==> config.mk <==
export PLATFORM = asap7
export DESIGN_NAME = shifter_flat
export DESIGN_NICKNAME = d
export VERILOG_FILES = /design/src/rtl/shifter_pkg.sv /design/src/rtl/shifter_if.sv /design/src/rtl/shifter_core.sv /design/src/rtl/shifter.sv /design/src/flat_wrapper.sv
export SDC_FILE = /design/constraint.sdc
export NUM_CORES = 1
export LEC_CHECK = 0
export ABC_AREA = 1
export BUFFER_PORTS_ARGS = -buffer_cell BUFx4_ASAP7_75t_R
export CAP_MARGIN = 25
export CORE_UTILIZATION = 40
export CORNER = TC
export CTS_BUF_LIST = BUFx4_ASAP7_75t_R BUFx8_ASAP7_75t_R
export CTS_CLUSTER_SIZE = 40
export DETAILED_ROUTE_END_ITERATION = 8
export PLACE_DENSITY = 0.69
export RECOVER_POWER = 100
export SLEW_MARGIN = 15
export SYNTH_ARGS = -nofsm -noshare
export SYNTH_HDL_FRONTEND = slang
export SYNTH_HIERARCHICAL = 1
export SYNTH_MINIMUM_KEEP_SIZE = 0
export SYNTH_SLANG_ARGS = --single-unit
export TNS_END_PERCENT = 1
==> constraint.sdc <==
# times in ps, capacitances in fF
create_clock -name clk -period 350 [get_ports clk]
set_clock_uncertainty 10 [all_clocks]
set_input_delay 17.5 -clock clk [delete_from_list [all_inputs] [get_ports clk]]
set_output_delay 17.5 -clock clk [all_outputs]
set_load 2 [all_outputs]
==> src/rtl/shifter_pkg.sv <==
// Shared definitions for the shifter block.
// Holds the operand and shift-amount widths and the 2-bit operation
// encoding that both the combinational core and the testbench use.
package shifter_pkg;

    localparam int WIDTH   = 16;
    localparam int SHAMT_W = 4;

    // Operation select. MODE_PASS is a reserved code that forwards the
    // operand untouched, so it never lets X reach the output.
    typedef enum logic [1:0] {
        MODE_SLL  = 2'b00,
        MODE_SRA  = 2'b01,
        MODE_ROR  = 2'b10,
        MODE_PASS = 2'b11
    } shift_mode_e;

endpackage

==> src/rtl/shifter_if.sv <==
// Operand/result bundle for the shifter.
// Signals:
//   Shift_In  [15:0]  operand to shift
//   Shift_Val [3:0]   shift amount, 0-15, unsigned
//   Mode      [1:0]   operation select (see shifter_pkg::shift_mode_e)
//   Shift_Out [15:0]  registered result
// Modports:
//   master  drives the operand side and observes the result
//   slave   the shifter itself
interface shifter_if;

    logic [shifter_pkg::WIDTH-1:0]   Shift_In;
    logic [shifter_pkg::SHAMT_W-1:0] Shift_Val;
    logic [1:0]                      Mode;
    logic [shifter_pkg::WIDTH-1:0]   Shift_Out;

    modport master (
        output Shift_In,
        output Shift_Val,
        output Mode,
        input  Shift_Out
    );

    modport slave (
        input  Shift_In,
        input  Shift_Val,
        input  Mode,
        output Shift_Out
    );

endinterface

==> src/rtl/shifter_core.sv <==
// Purely combinational 16-bit logarithmic barrel shifter.
// Ports:
//   data   [15:0]  operand
//   amount [3:0]   shift amount, 0-15
//   mode   [1:0]   SLL / SRA / ROR / pass-through
//   result [15:0]  shifted operand
module shifter_core
    import shifter_pkg::*;
(
    input  logic [WIDTH-1:0]   data,
    input  logic [SHAMT_W-1:0] amount,
    input  logic [1:0]         mode,
    output logic [WIDTH-1:0]   result
);

    logic [WIDTH-1:0] stage_val;
    logic [WIDTH-1:0] shifted;
    int unsigned      step;

    // Four stages shifting by 1, 2, 4 and 8; stage k is enabled by
    // amount[k]. The fill differs per mode: zeros for SLL, copies of the
    // sign bit for SRA, and the bits falling off the LSB for ROR. The
    // pass-through code keeps every stage transparent regardless of amount.
    always_comb begin
        stage_val = data;
        shifted   = data;
        step      = 0;
        for (int k = 0; k < SHAMT_W; k++) begin
            step    = 32'd1 << k;
            shifted = stage_val;
            case (shift_mode_e'(mode))
                MODE_SLL: shifted = stage_val << step;
                MODE_SRA: shifted = $unsigned($signed(stage_val) >>> step);
                MODE_ROR: shifted = (stage_val >> step) | (stage_val << (WIDTH - step));
                default:  shifted = stage_val;
            endcase
            if (amount[k]) begin
                stage_val = shifted;
            end
        end
        result = stage_val;
    end

endmodule

==> src/rtl/shifter.sv <==
// Three-function 16-bit barrel shifter with a registered result.
// One clock of latency; a new operation is accepted every cycle.
// Ports:
//   clk  system clock, rising edge
//   rst  synchronous active-high reset, clears the result
//   bus  shifter_if slave: Shift_In, Shift_Val, Mode in; Shift_Out out
module shifter
    import shifter_pkg::*;
(
    input  logic      clk,
    input  logic      rst,
    shifter_if.slave  bus
);

    logic [WIDTH-1:0] core_result;

    shifter_core u_core (
        .data   (bus.Shift_In),
        .amount (bus.Shift_Val),
        .mode   (bus.Mode),
        .result (core_result)
    );

    // Single output register; reset takes priority over any operation
    // presented in the same cycle.
    always_ff @(posedge clk) begin
        if (rst) begin
            bus.Shift_Out <= '0;
        end else begin
            bus.Shift_Out <= core_result;
        end
    end

endmodule

==> src/flat_wrapper.sv <==
// flat-port wrapper written by rule: the top's interface ports become plain ports
module shifter_flat import shifter_pkg::*;
  (clk, rst, bus_Shift_In, bus_Shift_Val, bus_Mode, bus_Shift_Out);
  shifter_if bus_i ();
  input  logic clk;
  input  logic rst;
  input wire logic [$bits(bus_i.Shift_In)-1:0] bus_Shift_In;
  input wire logic [$bits(bus_i.Shift_Val)-1:0] bus_Shift_Val;
  input wire logic [$bits(bus_i.Mode)-1:0] bus_Mode;
  output wire logic [$bits(bus_i.Shift_Out)-1:0] bus_Shift_Out;
  assign bus_i.Shift_In = bus_Shift_In;
  assign bus_i.Shift_Val = bus_Shift_Val;
  assign bus_i.Mode = bus_Mode;
  assign bus_Shift_Out = bus_i.Shift_Out;
  shifter u_core (.clk(clk), .rst(rst), .bus(bus_i));
endmodule
==> asap7_excerpts/config.mk <==
# From asap7/config.mk (excerpt)
# A value set with ?= is a default, which the design's own settings replace.
export DONT_USE_CELLS          = *x1p*_ASAP7* *xp*_ASAP7*
export DONT_USE_CELLS          += SDF* ICG*
export IO_PLACER_H             ?= M4
export IO_PLACER_V             ?= M5
export PLACE_DENSITY ?= 0.60
export MIN_ROUTING_LAYER       ?= M2
export MIN_CLK_ROUTING_LAYER   ?= M4
export MAX_ROUTING_LAYER       ?= M7
==> asap7_excerpts/tech.lef <==
# From asap7/lef/asap7_tech_1x_201209.lef (excerpt)
LAYER M2
  TYPE ROUTING ;
  DIRECTION HORIZONTAL ;
  WIDTH 0.018 ;
  PITCH 0.045 0.036 ;
END M2
LAYER M3
  TYPE ROUTING ;
  DIRECTION VERTICAL ;
  PITCH 0.036 ;
  WIDTH 0.018 ;
END M3
LAYER M4
  TYPE ROUTING ;
  DIRECTION HORIZONTAL ;
  PITCH 0.048 ;
  WIDTH 0.024 ;
END M4
LAYER M5
  TYPE ROUTING ;
  DIRECTION VERTICAL ;
  PITCH 0.048 ;
  WIDTH 0.024 ;
END M5
LAYER M6
  TYPE ROUTING ;
  DIRECTION HORIZONTAL ;
  PITCH 0.064 ;
  WIDTH 0.032 ;
END M6
LAYER M7
  TYPE ROUTING ;
  DIRECTION VERTICAL ;
  PITCH 0.064 ;
  WIDTH 0.032 ;
  TYPE ROUTING ;
  DIRECTION VERTICAL ;
END M7
# From asap7/lef/asap7sc7p5t_28_R_1x_220121a.lef (excerpt)
SITE asap7sc7p5t
  CLASS CORE ;
  SIZE 0.054 BY 0.270 ;
END asap7sc7p5t
==> asap7_excerpts/setRC.tcl <==
# From asap7/setRC.tcl (excerpt)
# kohm/um and fF/um, for estimates until the routed wires are extracted.
set_layer_rc -layer M2 -resistance 4.62311E-02 -capacitance 1.84542E-01
set_layer_rc -layer M3 -resistance 3.63251E-02 -capacitance 1.53955E-01
set_layer_rc -layer M4 -resistance 2.03083E-02 -capacitance 1.89434E-01
set_layer_rc -layer M5 -resistance 1.93005E-02 -capacitance 1.71593E-01
set_layer_rc -layer M6 -resistance 1.18619E-02 -capacitance 1.76146E-01
set_layer_rc -layer M7 -resistance 1.25311E-02 -capacitance 1.47030E-01
set_wire_rc -signal -resistance 3.23151E-02 -capacitance 1.73323E-01
set_wire_rc -clock -resistance 5.13971E-02 -capacitance 1.44549E-01
==> asap7_excerpts/cells.lib <==
/* An excerpt, not the whole library; the values are those that the flow read. It holds, for a
   selection of cell families, the type with the most total area after synthesis (run 1). It also
   covers part of the worst setup path after synthesis (run 1). Some of that path's arcs have their
   delay table, in full. Units and nominal conditions, the same in each file, are given once.
   Everything else is left out. */
/* asap7/lib/NLDM/asap7sc7p5t_AO_RVT_TT_nldm_211120.lib.gz */
library (asap7sc7p5t_AO_RVT_TT_nldm_211120) {
  delay_model : table_lookup;
  capacitive_load_unit (1,ff);
  leakage_power_unit : "1pW";
  time_unit : "1ps";
  voltage_unit : "1V";
  input_threshold_pct_fall : 50;
  input_threshold_pct_rise : 50;
  nom_temperature : 25;
  nom_voltage : 0.7;
  output_threshold_pct_fall : 50;
  output_threshold_pct_rise : 50;
  slew_lower_threshold_pct_fall : 10;
  slew_lower_threshold_pct_rise : 10;
  slew_upper_threshold_pct_fall : 90;
  slew_upper_threshold_pct_rise : 90;
  operating_conditions (PVT_0P7V_25C) {
    process : 1;
    temperature : 25;
    voltage : 0.7;
  }
  cell (AOI21x1_ASAP7_75t_R) {
    area : 0.11664;
    leakage_power () {
      value : 126.959;
    }
    pin (Y) {
      direction : output;
      function : "(!A1 * !B) + (!A2 * !B)";
    }
    pin (A1) {
      direction : input;
      capacitance : 1.11252;
    }
    pin (A2) {
      direction : input;
      capacitance : 0.963289;
    }
    pin (B) {
      direction : input;
      capacitance : 1.13437;
    }
  }
}
/* asap7/lib/NLDM/asap7sc7p5t_OA_RVT_TT_nldm_211120.lib.gz */
library (asap7sc7p5t_OA_RVT_TT_nldm_211120) {
  lu_table_template (delay_template_7x7_x1) {
    variable_1 : input_net_transition;
    variable_2 : total_output_net_capacitance;
  }
  cell (OAI21x1_ASAP7_75t_R) {
    area : 0.11664;
    leakage_power () {
      value : 140.085;
    }
    pin (Y) {
      direction : output;
      function : "(!A1 * !A2) + (!B)";
      timing () {
        related_pin : "A1";
        timing_sense : negative_unate;
        timing_type : combinational;
        cell_fall (delay_template_7x7_x1) {
          index_1 ("5, 10, 20, 40, 80, 160, 320");
          index_2 ("0.72, 1.44, 2.88, 5.76, 11.52, 23.04, 46.08");
          values ( \
            "7.64595, 9.78613, 13.9435, 22.1568, 38.5133, 71.1851, 136.515", \
            "8.78214, 10.9496, 15.1471, 23.3949, 39.765, 72.4456, 137.773", \
            "10.4612, 12.9974, 17.48, 25.8351, 42.2298, 74.9463, 140.161", \
            "12.9795, 16.0822, 21.3603, 30.4874, 47.0291, 79.747, 144.937", \
            "16.2554, 20.3794, 27.0943, 38.0057, 56.4349, 89.3578, 154.443", \
            "20.0422, 25.7636, 34.7543, 49.0812, 71.4362, 107.899, 173.718", \
            "24.0582, 31.8729, 44.2144, 63.6931, 92.9993, 138.167, 212.049" \
          );
        }
      }
    }
    pin (A1) {
      direction : input;
      capacitance : 1.1124;
    }
    pin (A2) {
      direction : input;
      capacitance : 0.952497;
    }
    pin (B) {
      direction : input;
      capacitance : 1.25069;
    }
  }
}
/* asap7/lib/NLDM/asap7sc7p5t_SEQ_RVT_TT_nldm_220123.lib */
library (asap7sc7p5t_SEQ_RVT_TT_nldm_220123) {
  cell (DFFHQNx1_ASAP7_75t_R) {
    area : 0.2916;
    leakage_power () {
      value : 229.737;
    }
    pin (QN) {
      direction : output;
      function : "IQN";
    }
    pin (CLK) {
      direction : input;
      capacitance : 0.474736;
    }
    pin (D) {
      direction : input;
      capacitance : 0.558822;
    }
    ff (IQN,IQNN) {
      clocked_on : "CLK";
      next_state : "!D";
    }
  }
}
/* asap7/lib/NLDM/asap7sc7p5t_SIMPLE_RVT_TT_nldm_211120.lib.gz */
library (asap7sc7p5t_SIMPLE_RVT_TT_nldm_211120) {
  lu_table_template (delay_template_7x7_x1) {
    variable_1 : input_net_transition;
    variable_2 : total_output_net_capacitance;
  }
  cell (NAND2x1_ASAP7_75t_R) {
    area : 0.08748;
    leakage_power () {
      value : 91.2355;
    }
    pin (Y) {
      direction : output;
      function : "(!A) + (!B)";
    }
    pin (A) {
      direction : input;
      capacitance : 0.990183;
    }
    pin (B) {
      direction : input;
      capacitance : 0.990331;
    }
  }
  cell (NAND3x1_ASAP7_75t_R) {
    area : 0.16038;
    pin (Y) {
      direction : output;
      function : "(!A) + (!B) + (!C)";
      timing () {
        related_pin : "C";
        timing_sense : negative_unate;
        timing_type : combinational;
        cell_rise (delay_template_7x7_x1) {
          index_1 ("5, 10, 20, 40, 80, 160, 320");
          index_2 ("0.72, 1.44, 2.88, 5.76, 11.52, 23.04, 46.08");
          values ( \
            "14.3308, 17.3499, 23.2327, 34.827, 57.7719, 103.452, 194.66", \
            "15.9856, 19.0814, 24.9986, 36.5961, 59.5413, 105.156, 196.358", \
            "19.6811, 22.6392, 28.6298, 40.2917, 63.1723, 108.762, 199.952", \
            "26.6235, 30.1082, 36.1532, 47.869, 70.7125, 116.105, 207.285", \
            "36.7988, 41.532, 49.5741, 63.0494, 86.2338, 131.619, 222.094", \
            "51.4997, 57.6009, 69.02, 86.9376, 115.85, 161.586, 252.405", \
            "73.8388, 82.1923, 96.8506, 121.216, 160.537, 220.187, 313.753" \
          );
        }
      }
    }
    pin (A) {
      direction : input;
      capacitance : 1.29358;
    }
    pin (B) {
      direction : input;
      capacitance : 1.26033;
    }
    pin (C) {
      direction : input;
      capacitance : 1.208;
    }
  }
  cell (NOR2x1_ASAP7_75t_R) {
    area : 0.08748;
    leakage_power () {
      value : 82.0628;
    }
    pin (Y) {
      direction : output;
      function : "(!A * !B)";
    }
    pin (A) {
      direction : input;
      capacitance : 1.00136;
    }
    pin (B) {
      direction : input;
      capacitance : 1.01718;
    }
  }
}
Cells and area after synthesis (run 1), for the excerpt's cell types
Instances and area
  OAI21x1: count 75, area 8.748 um^2
  NAND2x1: count 61, area 5.336 um^2
  DFFHQNx1: count 16, area 4.666 um^2
  AOI21x1: count 31, area 3.616 um^2
  NOR2x1: count 32, area 2.799 um^2
  NAND3x1: count 9, area 1.443 um^2
  types not in the excerpt (22): count 156, area 14.230 um^2
  total: count 380, area 40.839 um^2

Worst setup path after synthesis (run 1), arc by arc
OpenSTA, ideal clock, no wires.
Start of the path
  path type: input to register
  input arrival: 17.5 ps
Arcs
  BUFx6f: timing arc A->Y, edge in and out rise->rise, input slew 0.0 ps, fanout 10, output load 9.50 fF, arc delay 18.1 ps, output arrival 35.6 ps
  INVx1: timing arc A->Y, edge in and out rise->fall, input slew 18.2 ps, fanout 2, output load 1.94 fF, arc delay 14.5 ps, output arrival 50.2 ps
  OAI21x1: timing arc A2->Y, edge in and out fall->rise, input slew 17.0 ps, fanout 8, output load 5.35 fF, arc delay 31.6 ps, output arrival 81.8 ps
  BUFx6f: timing arc A->Y, edge in and out rise->rise, input slew 53.2 ps, fanout 10, output load 8.18 fF, arc delay 31.3 ps, output arrival 113.1 ps
  AND2x2: timing arc B->Y, edge in and out rise->rise, input slew 17.5 ps, fanout 1, output load 0.95 fF, arc delay 22.1 ps, output arrival 135.2 ps
  OAI21x1: timing arc A2->Y, edge in and out rise->fall, input slew 9.8 ps, fanout 1, output load 1.15 fF, arc delay 10.4 ps, output arrival 145.6 ps
  NAND3x1: timing arc C->Y, edge in and out fall->rise, input slew 21.5 ps, fanout 3, output load 2.94 fF, arc delay 29.5 ps, output arrival 175.0 ps
  NAND2x1: timing arc B->Y, edge in and out rise->fall, input slew 39.5 ps, fanout 1, output load 0.95 fF, arc delay 14.1 ps, output arrival 189.2 ps
  NAND2x1: timing arc A->Y, edge in and out fall->rise, input slew 16.4 ps, fanout 2, output load 2.22 fF, arc delay 20.6 ps, output arrival 209.8 ps
  OAI21x1: timing arc A1->Y, edge in and out rise->fall, input slew 27.2 ps, fanout 1, output load 1.85 fF, arc delay 15.5 ps, output arrival 225.2 ps
  NAND2x2: timing arc A->Y, edge in and out fall->rise, input slew 25.4 ps, fanout 1, output load 0.62 fF, arc delay 15.3 ps, output arrival 240.5 ps
  INVx1: timing arc A->Y, edge in and out rise->fall, input slew 13.9 ps, fanout 1, output load 2.04 fF, arc delay 13.4 ps, output arrival 253.9 ps
  NOR2x2: timing arc B->Y, edge in and out fall->rise, input slew 16.8 ps, fanout 1, output load 0.56 fF, arc delay 9.5 ps, output arrival 263.5 ps
At the end point
  data arrival time: 263.5 ps
  data required time: 319.9 ps
  setup slack: 56.5 ps

==> results of run 1 <==
==> cells in the mapped netlist <==
master / instances / area [um^2]
OAI21x1: 75 / 8.75
NAND2x1: 61 / 5.34
INVx1: 58 / 2.54
NOR2x1: 32 / 2.80
AOI21x1: 31 / 3.62
AND2x2: 20 / 1.75
DFFHQNx1: 16 / 4.67
NOR2x2: 14 / 2.04
NAND3x1: 9 / 1.44
OA21x2: 9 / 0.919
AO21x1: 7 / 0.612
BUFx6f: 6 / 0.875
INVx2: 6 / 0.350
NAND2x2: 5 / 0.729
AOI211x1: 4 / 0.700
OR3x1: 4 / 0.350
AND2x4: 3 / 0.437
BUFx12f: 3 / 0.787
BUFx5: 3 / 0.350
NOR3x1: 3 / 0.481
OAI22x1: 3 / 0.437
AND3x1: 2 / 0.175
BUFx2: 1 / 0.0729
BUFx4f: 1 / 0.117
INVx4: 1 / 0.0875
INVx5: 1 / 0.102
XNOR2x2: 1 / 0.160
XOR2x2: 1 / 0.160
==> cell families after synthesis <==
logic type             count (synthesis)
flip-flops                            16
AND/OR/NAND/NOR                      153
XOR/XNOR                               2
AO/OA/AOI/OAI                        129
buffers and inverters                 80
==> cell usage in the layout (no fill, tap or decap), drive strengths merged <==
cell,n
AND3,2
OA21,9
AO21,7
OAI21,75
NAND3,9
AOI21,31
AOI211,4
NAND2,66
XNOR2,1
AND2,23
OR3,4
XOR2,1
DFFHQN,16
NOR3,3
OAI22,3
NOR2,46
INV,66
BUF,55
==> per-layer routing <==
metal | track usage [%] | up-vias | routed length, um
M7 | 0 | - | 0
M6 | 0 | 0 | 0
M5 | 0.699 | 0 | 6
M4 | 1.65 | 6 | 72
M3 | 13.9 | 147 | 401
M2 | 17.1 | 1623 | 327
M1 | - | 1296 | -
==> worst paths after layout <==
| kind | end | cells past startpoint |
|---|---|---|
| setup / recovery | u_core/bus.Shift_Out[9] | 10 |
| hold / removal | u_core/bus.Shift_Out[7] | 2 |
==> metrics by stage <==
stage          power [mW]  hold WS (ps)  utilization [%]  cells  cell area, um^2
2_1_floorplan       0.193          21.4                -    380             40.8
3_3_place_gp        0.218          56.4             45.8    492             45.9
3_5_place_dp        0.219          56.3             45.8    492             45.9
4_1_cts             0.247          2.33             46.1    495             46.2
5_1_grt             0.256          2.46             45.9    495             46.1
6_report            0.246          1.46             45.9    495             46.1
==> layout make-up <==
cell class / count / area, um^2 / area share (%)
repair buffers: 52 / 5.06 / 11.0
clock buffers: 3 / 0.306 / 0.664
flip-flops and latches: 16 / 4.67 / 10.1
multi-input cells: 284 / 30.8 / 66.9
inverters: 66 / 3.06 / 6.64
well taps: 74 / 2.16 / 4.68
==> report_power, final <==
group	total, mW	internal (mW)	switching, mW
clock	0.0298	0.0155	0.0143
sequential	0.0630	0.0617	0.00136
combinational	0.153	0.0565	0.0963
total	0.246	0.134	0.112
==> results.cfg, run 1 <==
[die]
io_pins = 40
die_width_um = 12.1
core_area_um2 = 100
start_util_pct = 40.7
dieArea_um2 = 147
fp.dieH_um = 12.1
num_rows = 37

[grt]
grt_pass1_wl_mm = 1.37
grtUsageTotal_pct = 6.91
grt_max_degree = 17
grt_overflow_total = 0
grt_pass1_vias = 2898

[critical_path]
critPathBufInv = 4
start_kind = primary input
cp_slowest_cell = XNOR2x2
crit_chain = BUFx2 -> XNOR2x2 -> BUFx2 -> NOR2x1 -> INVx1 -> OAI21x1 -> AOI21x1 -> NOR2x2 -> INVx1 -> NOR2x2
path_class = in2reg
required_ps = 376
critPathTopFamily = buffers and inverters
crit_path_max_fanout = 8
crit_path_max_incr_delay_ps = 55
crit_start = bus_Mode[0]
cp-end-kind = flop
crit_arrival_ps = 333

[synth]
syn_area_per_cell_um2 = 0.107
syn-num-nets = 404
synth-xor-area-share_pct = 0.785
syn-cell-area_um2 = 40.8
yosys.area_share.adder_pct = 0
synth_comb_area_leader = simple AND/OR/NAND/NOR gates
synth-seq-cells = 16
syn_inst = 380
synth-seq-area-share_pct = 11.4
synth_cell_type_count = 28
yosysWarnings = 34
synthSimpleGateAreaFrac_pct = 38.1
synth-compound-area-share_pct = 36.8

[clocking]
tritoncts = done
clock_sinks = 16
post_cts.repair.setup_buffers = 0
clockBufferDepth = 2
cts_resized = 0
cts_buffers = 3
cts_max_level = 1
path_clk_slew_ps = 17
cts_root_buffer = BUFx4
hold_buffers = 0

[route]
vias = 3072
ant_nets = 0
first_pass_iters = 3
wire_per_inst_um = 1.63
routed_wl_um = 807
drt-initial-drc-count = 31
viasPerCell = 6.21
post-route-drc-count = 0

[power_and_ir_drop]
p_leak_nw = 35.8
p_per_area_nw_per_um2 = 5330
max-vdd-ir-drop_mv = 2.51

[sta]
hold_viol_final = 0
max_freq_ghz = 3.26
setup-tns-final_ps = 0
worst_pin_slew_ps = 90.7
setup_violations = 0
rsz0062_at_grt = no
min_period_ps = 307
fin_ws_ps = 43.2
fin_crit_sh_pct = 87.7
final_max_slew_viol_count = 0
slew_headroom_pct = 71.7

[cells_and_area]
final_nets = 447
top_register = u_core/bus.Shift_Out
antennaDiodeCount = 0
fill_cells = 532
area_growth_pct = 12.9
drive_gt1_share_pct = 27.1
largest_reg_flops = 16
reg.largest.list = u_core/bus.Shift_Out (16)

[placed_design]
port_buffers = 39
dp_slack_ps = 15.6
gp_congestion = 0.591
post-dp-hpwl_um = 738

[status]
status = finished clean

[min_path]
worst_hold_startpoint = rst
hold_class = in2reg

[flow_run]
cap_violations = 0
Note: power is estimated with default switching activity, not from simulation.
==> run 2: changes to the inputs <==
- PLACE_DENSITY: 0.69 -> 0.72
- REMOVE_ABC_BUFFERS: not set -> 1
- clock period: 350 -> 276 ps (I/O delays scaled with it)
==> run 2 against run 1 <==
  * Global-route usage rose by 0.44 points
  * Power rose by 34%
  * Via count is 3.5% higher
  * Non-clock buffer count grew 38
  * Die area unchanged
  * Critical path depth up 2
  * Combinational power rose by 39%
  * Utilization increased by 3.9 points
  * Sequential cell count did not move
  * Sequential share of layout area fell by 0.80 points
  * Clock-buffer cell count unchanged
==> results.cfg, run 2 (synthesis gave the netlist of run 1 again) <==
[grt]
grt_pass1_vias = 3110
grt_overflow_total = 0
grt_max_degree = 17
use_m4_pct = 1.08
grt.m2_usage_pct = 17.1
grtUsageTotal_pct = 7.35
grtUsagem3_pct = 16.1
grt_pass1_wl_mm = 1.44
grt.busiest_layer = M2

[route]
ant_nets = 0
viasPerCell = 5.96
vias = 3179
drt-initial-drc-count = 29
routed_wl_um = 849
first_pass_iters = 2
post-route-drc-count = 0
wire_per_inst_um = 1.59

[clocking]
hold_buffers = 1
cts_root_buffer = BUFx4
post_cts.repair.setup_buffers = 0
clock_sinks = 16
clockBufferDepth = 2
path_clk_slew_ps = 17
cts_resized = 0
cts_buffers = 3
tritoncts = done
cts_max_level = 1

[critical_path]
path_class = in2reg
crit_path_frequent_cell = NAND2x1
crit_path_max_fanout = 7
cp-end-kind = flop
required_ps = 302
start_kind = primary input
crit_arrival_ps = 289
crit_chain = BUFx4 -> BUFx3 -> XOR2x2 -> AND2x2 -> OAI21x1 -> NAND2x1 -> AOI21x1 -> NAND2x1 -> NAND3x1 -> NAND2x2 -> INVx1 -> NOR2x2
crit_path_max_incr_delay_ps = 48
cp_slowest_cell = XOR2x2

[placed_design]
gp_congestion = 0.603
post-dp-hpwl_um = 800
port_buffers = 39

[cells_and_area]
antennaDiodeCount = 0
largest_reg_flops = 16
top_register = u_core/bus.Shift_Out
reg.largest.list = u_core/bus.Shift_Out (16)
most-common-layout-cells = 75 x OAI21x1, 61 x NAND2x1, 58 x INVx1
final_nets = 485
area_growth_pct = 22.5
drive_gt1_share_pct = 33.6
mostFrequentLayoutCell = OAI21x1

[power_and_ir_drop]
internal_power_mw = 0.183
power_mw = 0.329
combinationalPowerShare_pct = 64.2
p_per_area_nw_per_um2 = 6580
clock_power_share_pct = 11.5
seqPwrFrac_pct = 24.3
switchingPower_mw = 0.146
p_leak_nw = 41.5
p_sw_share_pct = 44.3
max-vdd-ir-drop_mv = 3.14

[die]
dieArea_um2 = 147
die_width_um = 12.1
fp.dieH_um = 12.1
start_util_pct = 40.7
core_area_um2 = 100
io_pins = 40
num_rows = 37

[sta]
setup-tns-final_ps = 0
max_freq_ghz = 3.80
hold_viol_final = 0
setup_violations = 0
worst_pin_slew_ps = 76.3
final_max_slew_viol_count = 0
holdWs_ps = 2.84
fin_crit_sh_pct = 95.3
rsz0062_at_grt = no
slew_headroom_pct = 76.2
min_period_ps = 263

[min_path]
hold_class = in2reg

[status]
status = finished clean

[flow_run]
cap_violations = 0
## run 2: cell count changes in the layout (fill, tap and decap cells not counted)
cell    change
NOR2x1      -1
BUFx4       +1
INVx1       -1
BUFx6f      +9
NOR2x2      +1
BUFx3      +29
INVx2       +1
BUFx2       -1
## run 2: final cells by class
class / instances / area [um^2]
clock buffers: 3 / 0.306
fillers: 553 / 50.3
repair buffers: 90 / 8.94
flip-flops and latches: 16 / 4.67
multi-input cells: 284 / 30.9
well taps: 74 / 2.16
inverters: 66 / 3.08
## run 2: path summary, 6_finish.rpt
kind | from | endpoint | slack [ps] | cells after the start
max | bus_Mode[0] | u_core/bus.Shift_Out[12] | 13 | 12
min | bus_Shift_Val[3] | u_core/bus.Shift_Out[10] | 3 | 5
## run 2: worst max-delay path: cells and delay by family
family | cells | cell delay [ps]
AOI/OAI and AO/OA | 2 | 30
xor gates and xnor gates | 1 | 48
buffers and inverters | 3 | 67
and+or+nand+nor | 6 | 126
## run 2: metal layers
metal  wire [um]  vias up
M1             -     1372
M2           342     1661
M3           434      138
M4            65        8
M5             7        0
M6             0        0
M7             0        -
## run 2: power groups by stage
stage	Clock, mW	Sequential [mW]	Combinational, mW
after CTS	0.0385	0.0800	0.213
after global placement	0	0.0823	0.210
after floorplan	0	0.0822	0.146
final	0.0378	0.0800	0.212
after detailed placement	0	0.0825	0.212
after global routing	0.0409	0.0801	0.222
## run 2: metrics by stage
step	instances	cell area, um^2	worst slack [ps]	util (%)
CTS	533	50.1	15.8	49.9
detailed placement	529	49.7	-41.8	49.5
global placement	529	49.7	-37.6	49.5
global route	533	50.0	3.75	49.9
floorplan	366	38.6	-38.4	-
finish	533	50.0	12.9	49.9
==> run 3: changes to the inputs <==
- CORE_UTILIZATION: 40 -> 55
- PLACE_DENSITY: 0.72 -> 0.9
==> run 3 against run 2 <==
  * Sequential power is essentially flat
  * Non-clock buffer count unchanged
  * Via count is 5.1% higher
  * Power grew 0.91%
  * Wire length increased by 1.9%
  * Critical endpoint is now u_core/bus.Shift_Out[5]
  * Largest cell class unchanged
  * Highest routed layer unchanged
==> results.cfg, run 3 (synthesis gave the netlist of run 1 again) <==
[status]
status = finished clean

[cells_and_area]
seq_area_um2 = 4.67
reg.largest.list = u_core/bus.Shift_Out (16)
multi_input_area_um2 = 30.9
area_growth_pct = 22.0
fill_cells = 381
instances_no_fill = 521
largest_reg_flops = 16
final_nets = 485
mostFrequentLayoutCell = OAI21x1
drive_gt1_share_pct = 33.6
most-common-layout-cells = 75 x OAI21x1, 61 x NAND2x1, 58 x INVx1
antennaDiodeCount = 0
top_register = u_core/bus.Shift_Out

[clocking]
cts_max_level = 1
tritoncts = done
clockBufferDepth = 2
cts_buffers = 3
post_cts.repair.setup_buffers = 0
path_clk_slew_ps = 18
clock_sinks = 16
cts_root_buffer = BUFx4

[die]
io_pins = 40
die_width_um = 10.6
dieArea_um2 = 113
core_area_um2 = 71.9
fp.dieH_um = 10.6
num_rows = 31
start_util_pct = 56.8

[critical_path]
crit_path_max_incr_delay_ps = 53
path_class = in2reg
critPathTopFamily = simple AND/OR/NAND/NOR gates
crit_arrival_ps = 286
crit_path_max_fanout = 7
crit_chain = BUFx2 -> XNOR2x2 -> NOR2x2 -> INVx5 -> BUFx2 -> AOI21x1 -> OAI21x1 -> NAND3x1 -> NAND3x1 -> NAND2x1 -> INVx1 -> NOR2x2
required_ps = 302
cp-end-kind = flop
cp_slowest_cell = XNOR2x2
critPathBufInv = 4
start_kind = primary input

[route]
wire_per_inst_um = 1.66
drt-initial-drc-count = 55
first_pass_iters = 4
viasPerCell = 6.41
routed_wl_um = 865
post-route-drc-count = 0
ant_nets = 0
vias = 3341

[placed_design]
port_buffers = 39
dpl.cell_count = 517
gp_congestion = 0.561
post-dp-hpwl_um = 802
dp_slack_ps = -32.9

[grt]
grt_pass1_vias = 3244
grt_pass1_wl_mm = 1.47
grtUsageTotal_pct = 9.92
grt_overflow_total = 0
grt_max_degree = 17

[sta]
setup_violations = 0
final_max_slew_viol_count = 0
fin_crit_sh_pct = 93.9
hold_viol_final = 0
holdWs_ps = 2.87
max_freq_ghz = 3.86
rsz0062_at_grt = no
min_period_ps = 259
fin_ws_ps = 16.8
slew_headroom_pct = 75.7
worst_pin_slew_ps = 77.7
setup-tns-final_ps = 0

[flow_run]
cap_violations = 0

[power_and_ir_drop]
p_sw_share_pct = 44.5
clock_power_share_pct = 11.5
internal_power_mw = 0.184
seqPwrFrac_pct = 24.1
p_per_area_nw_per_um2 = 6670
switchingPower_mw = 0.148
combinationalPowerShare_pct = 64.4
p_leak_nw = 42.0
max-vdd-ir-drop_mv = 2.60

[min_path]
hold_class = in2reg
hold_end = u_core/bus.Shift_Out[10]
min_path_cells = 5
worst_hold_startpoint = bus_Shift_Val[3]
-- run 3: cell count changes in the layout (fill, tap and decap cells not counted) --
cell and delta:
BUFx3 -4, BUFx6f +3, BUFx2 +2, BUFx4 -1
-- run 3: power groups by stage --
stage | registers [mW] | clock network [mW] | logic [mW]
after floorplan | 0.0822 | 0 | 0.146
after CTS | 0.0801 | 0.0389 | 0.214
after detailed placement | 0.0825 | 0 | 0.214
final | 0.0800 | 0.0383 | 0.214
after global placement | 0.0823 | 0 | 0.210
after global routing | 0.0802 | 0.0408 | 0.223
-- run 3: worst max path at each step --
stage / cells past startpoint / endpoint / slack (ps) / startpoint
2_1_floorplan: 10 / u_core/bus.Shift_Out[12] / -38 / bus_Shift_Val[1]
3_3_place_gp: 12 / u_core/bus.Shift_Out[9] / -28 / bus_Mode[0]
3_5_place_dp: 12 / u_core/bus.Shift_Out[5] / -33 / bus_Mode[0]
4_1_cts: 12 / u_core/bus.Shift_Out[6] / 25 / bus_Mode[0]
5_1_grt: 12 / u_core/bus.Shift_Out[6] / 9 / bus_Mode[0]
6_report: 12 / u_core/bus.Shift_Out[5] / 17 / bus_Mode[0]
-- run 3: timing repair --
action,4_1_cts,5_1_grt
hold endpoints to repair,6,0
gates resized for setup,0,0
hold buffers,1,0
-- run 3: routing by layer --
layer,GRT usage (%),up-vias,wire (um)
M3,23.0,188,472
M2,20.9,1766,294
M4,2.00,15,89
M1,-,1372,-
M5,1.21,0,8
M7,0,-,0
M6,0,0,0
-- run 3: cell type report --
class / count / area share [%]
repair buffers: 90 / 18.2
multi-input cells: 284 / 62.0
inverters: 66 / 6.18
clock buffers: 3 / 0.615
well taps: 62 / 3.63
flip-flops and latches: 16 / 9.36
-- run 3: metrics by stage --
stage / utilization (%) / power, mW / instance area (um^2)
6_report: 69.3 / 0.332 / 49.8
4_1_cts: 69.4 / 0.333 / 49.9
3_3_place_gp: 68.9 / 0.292 / 49.5
3_5_place_dp: 68.9 / 0.296 / 49.5
2_1_floorplan: - / 0.229 / 38.6
5_1_grt: 69.3 / 0.344 / 49.8
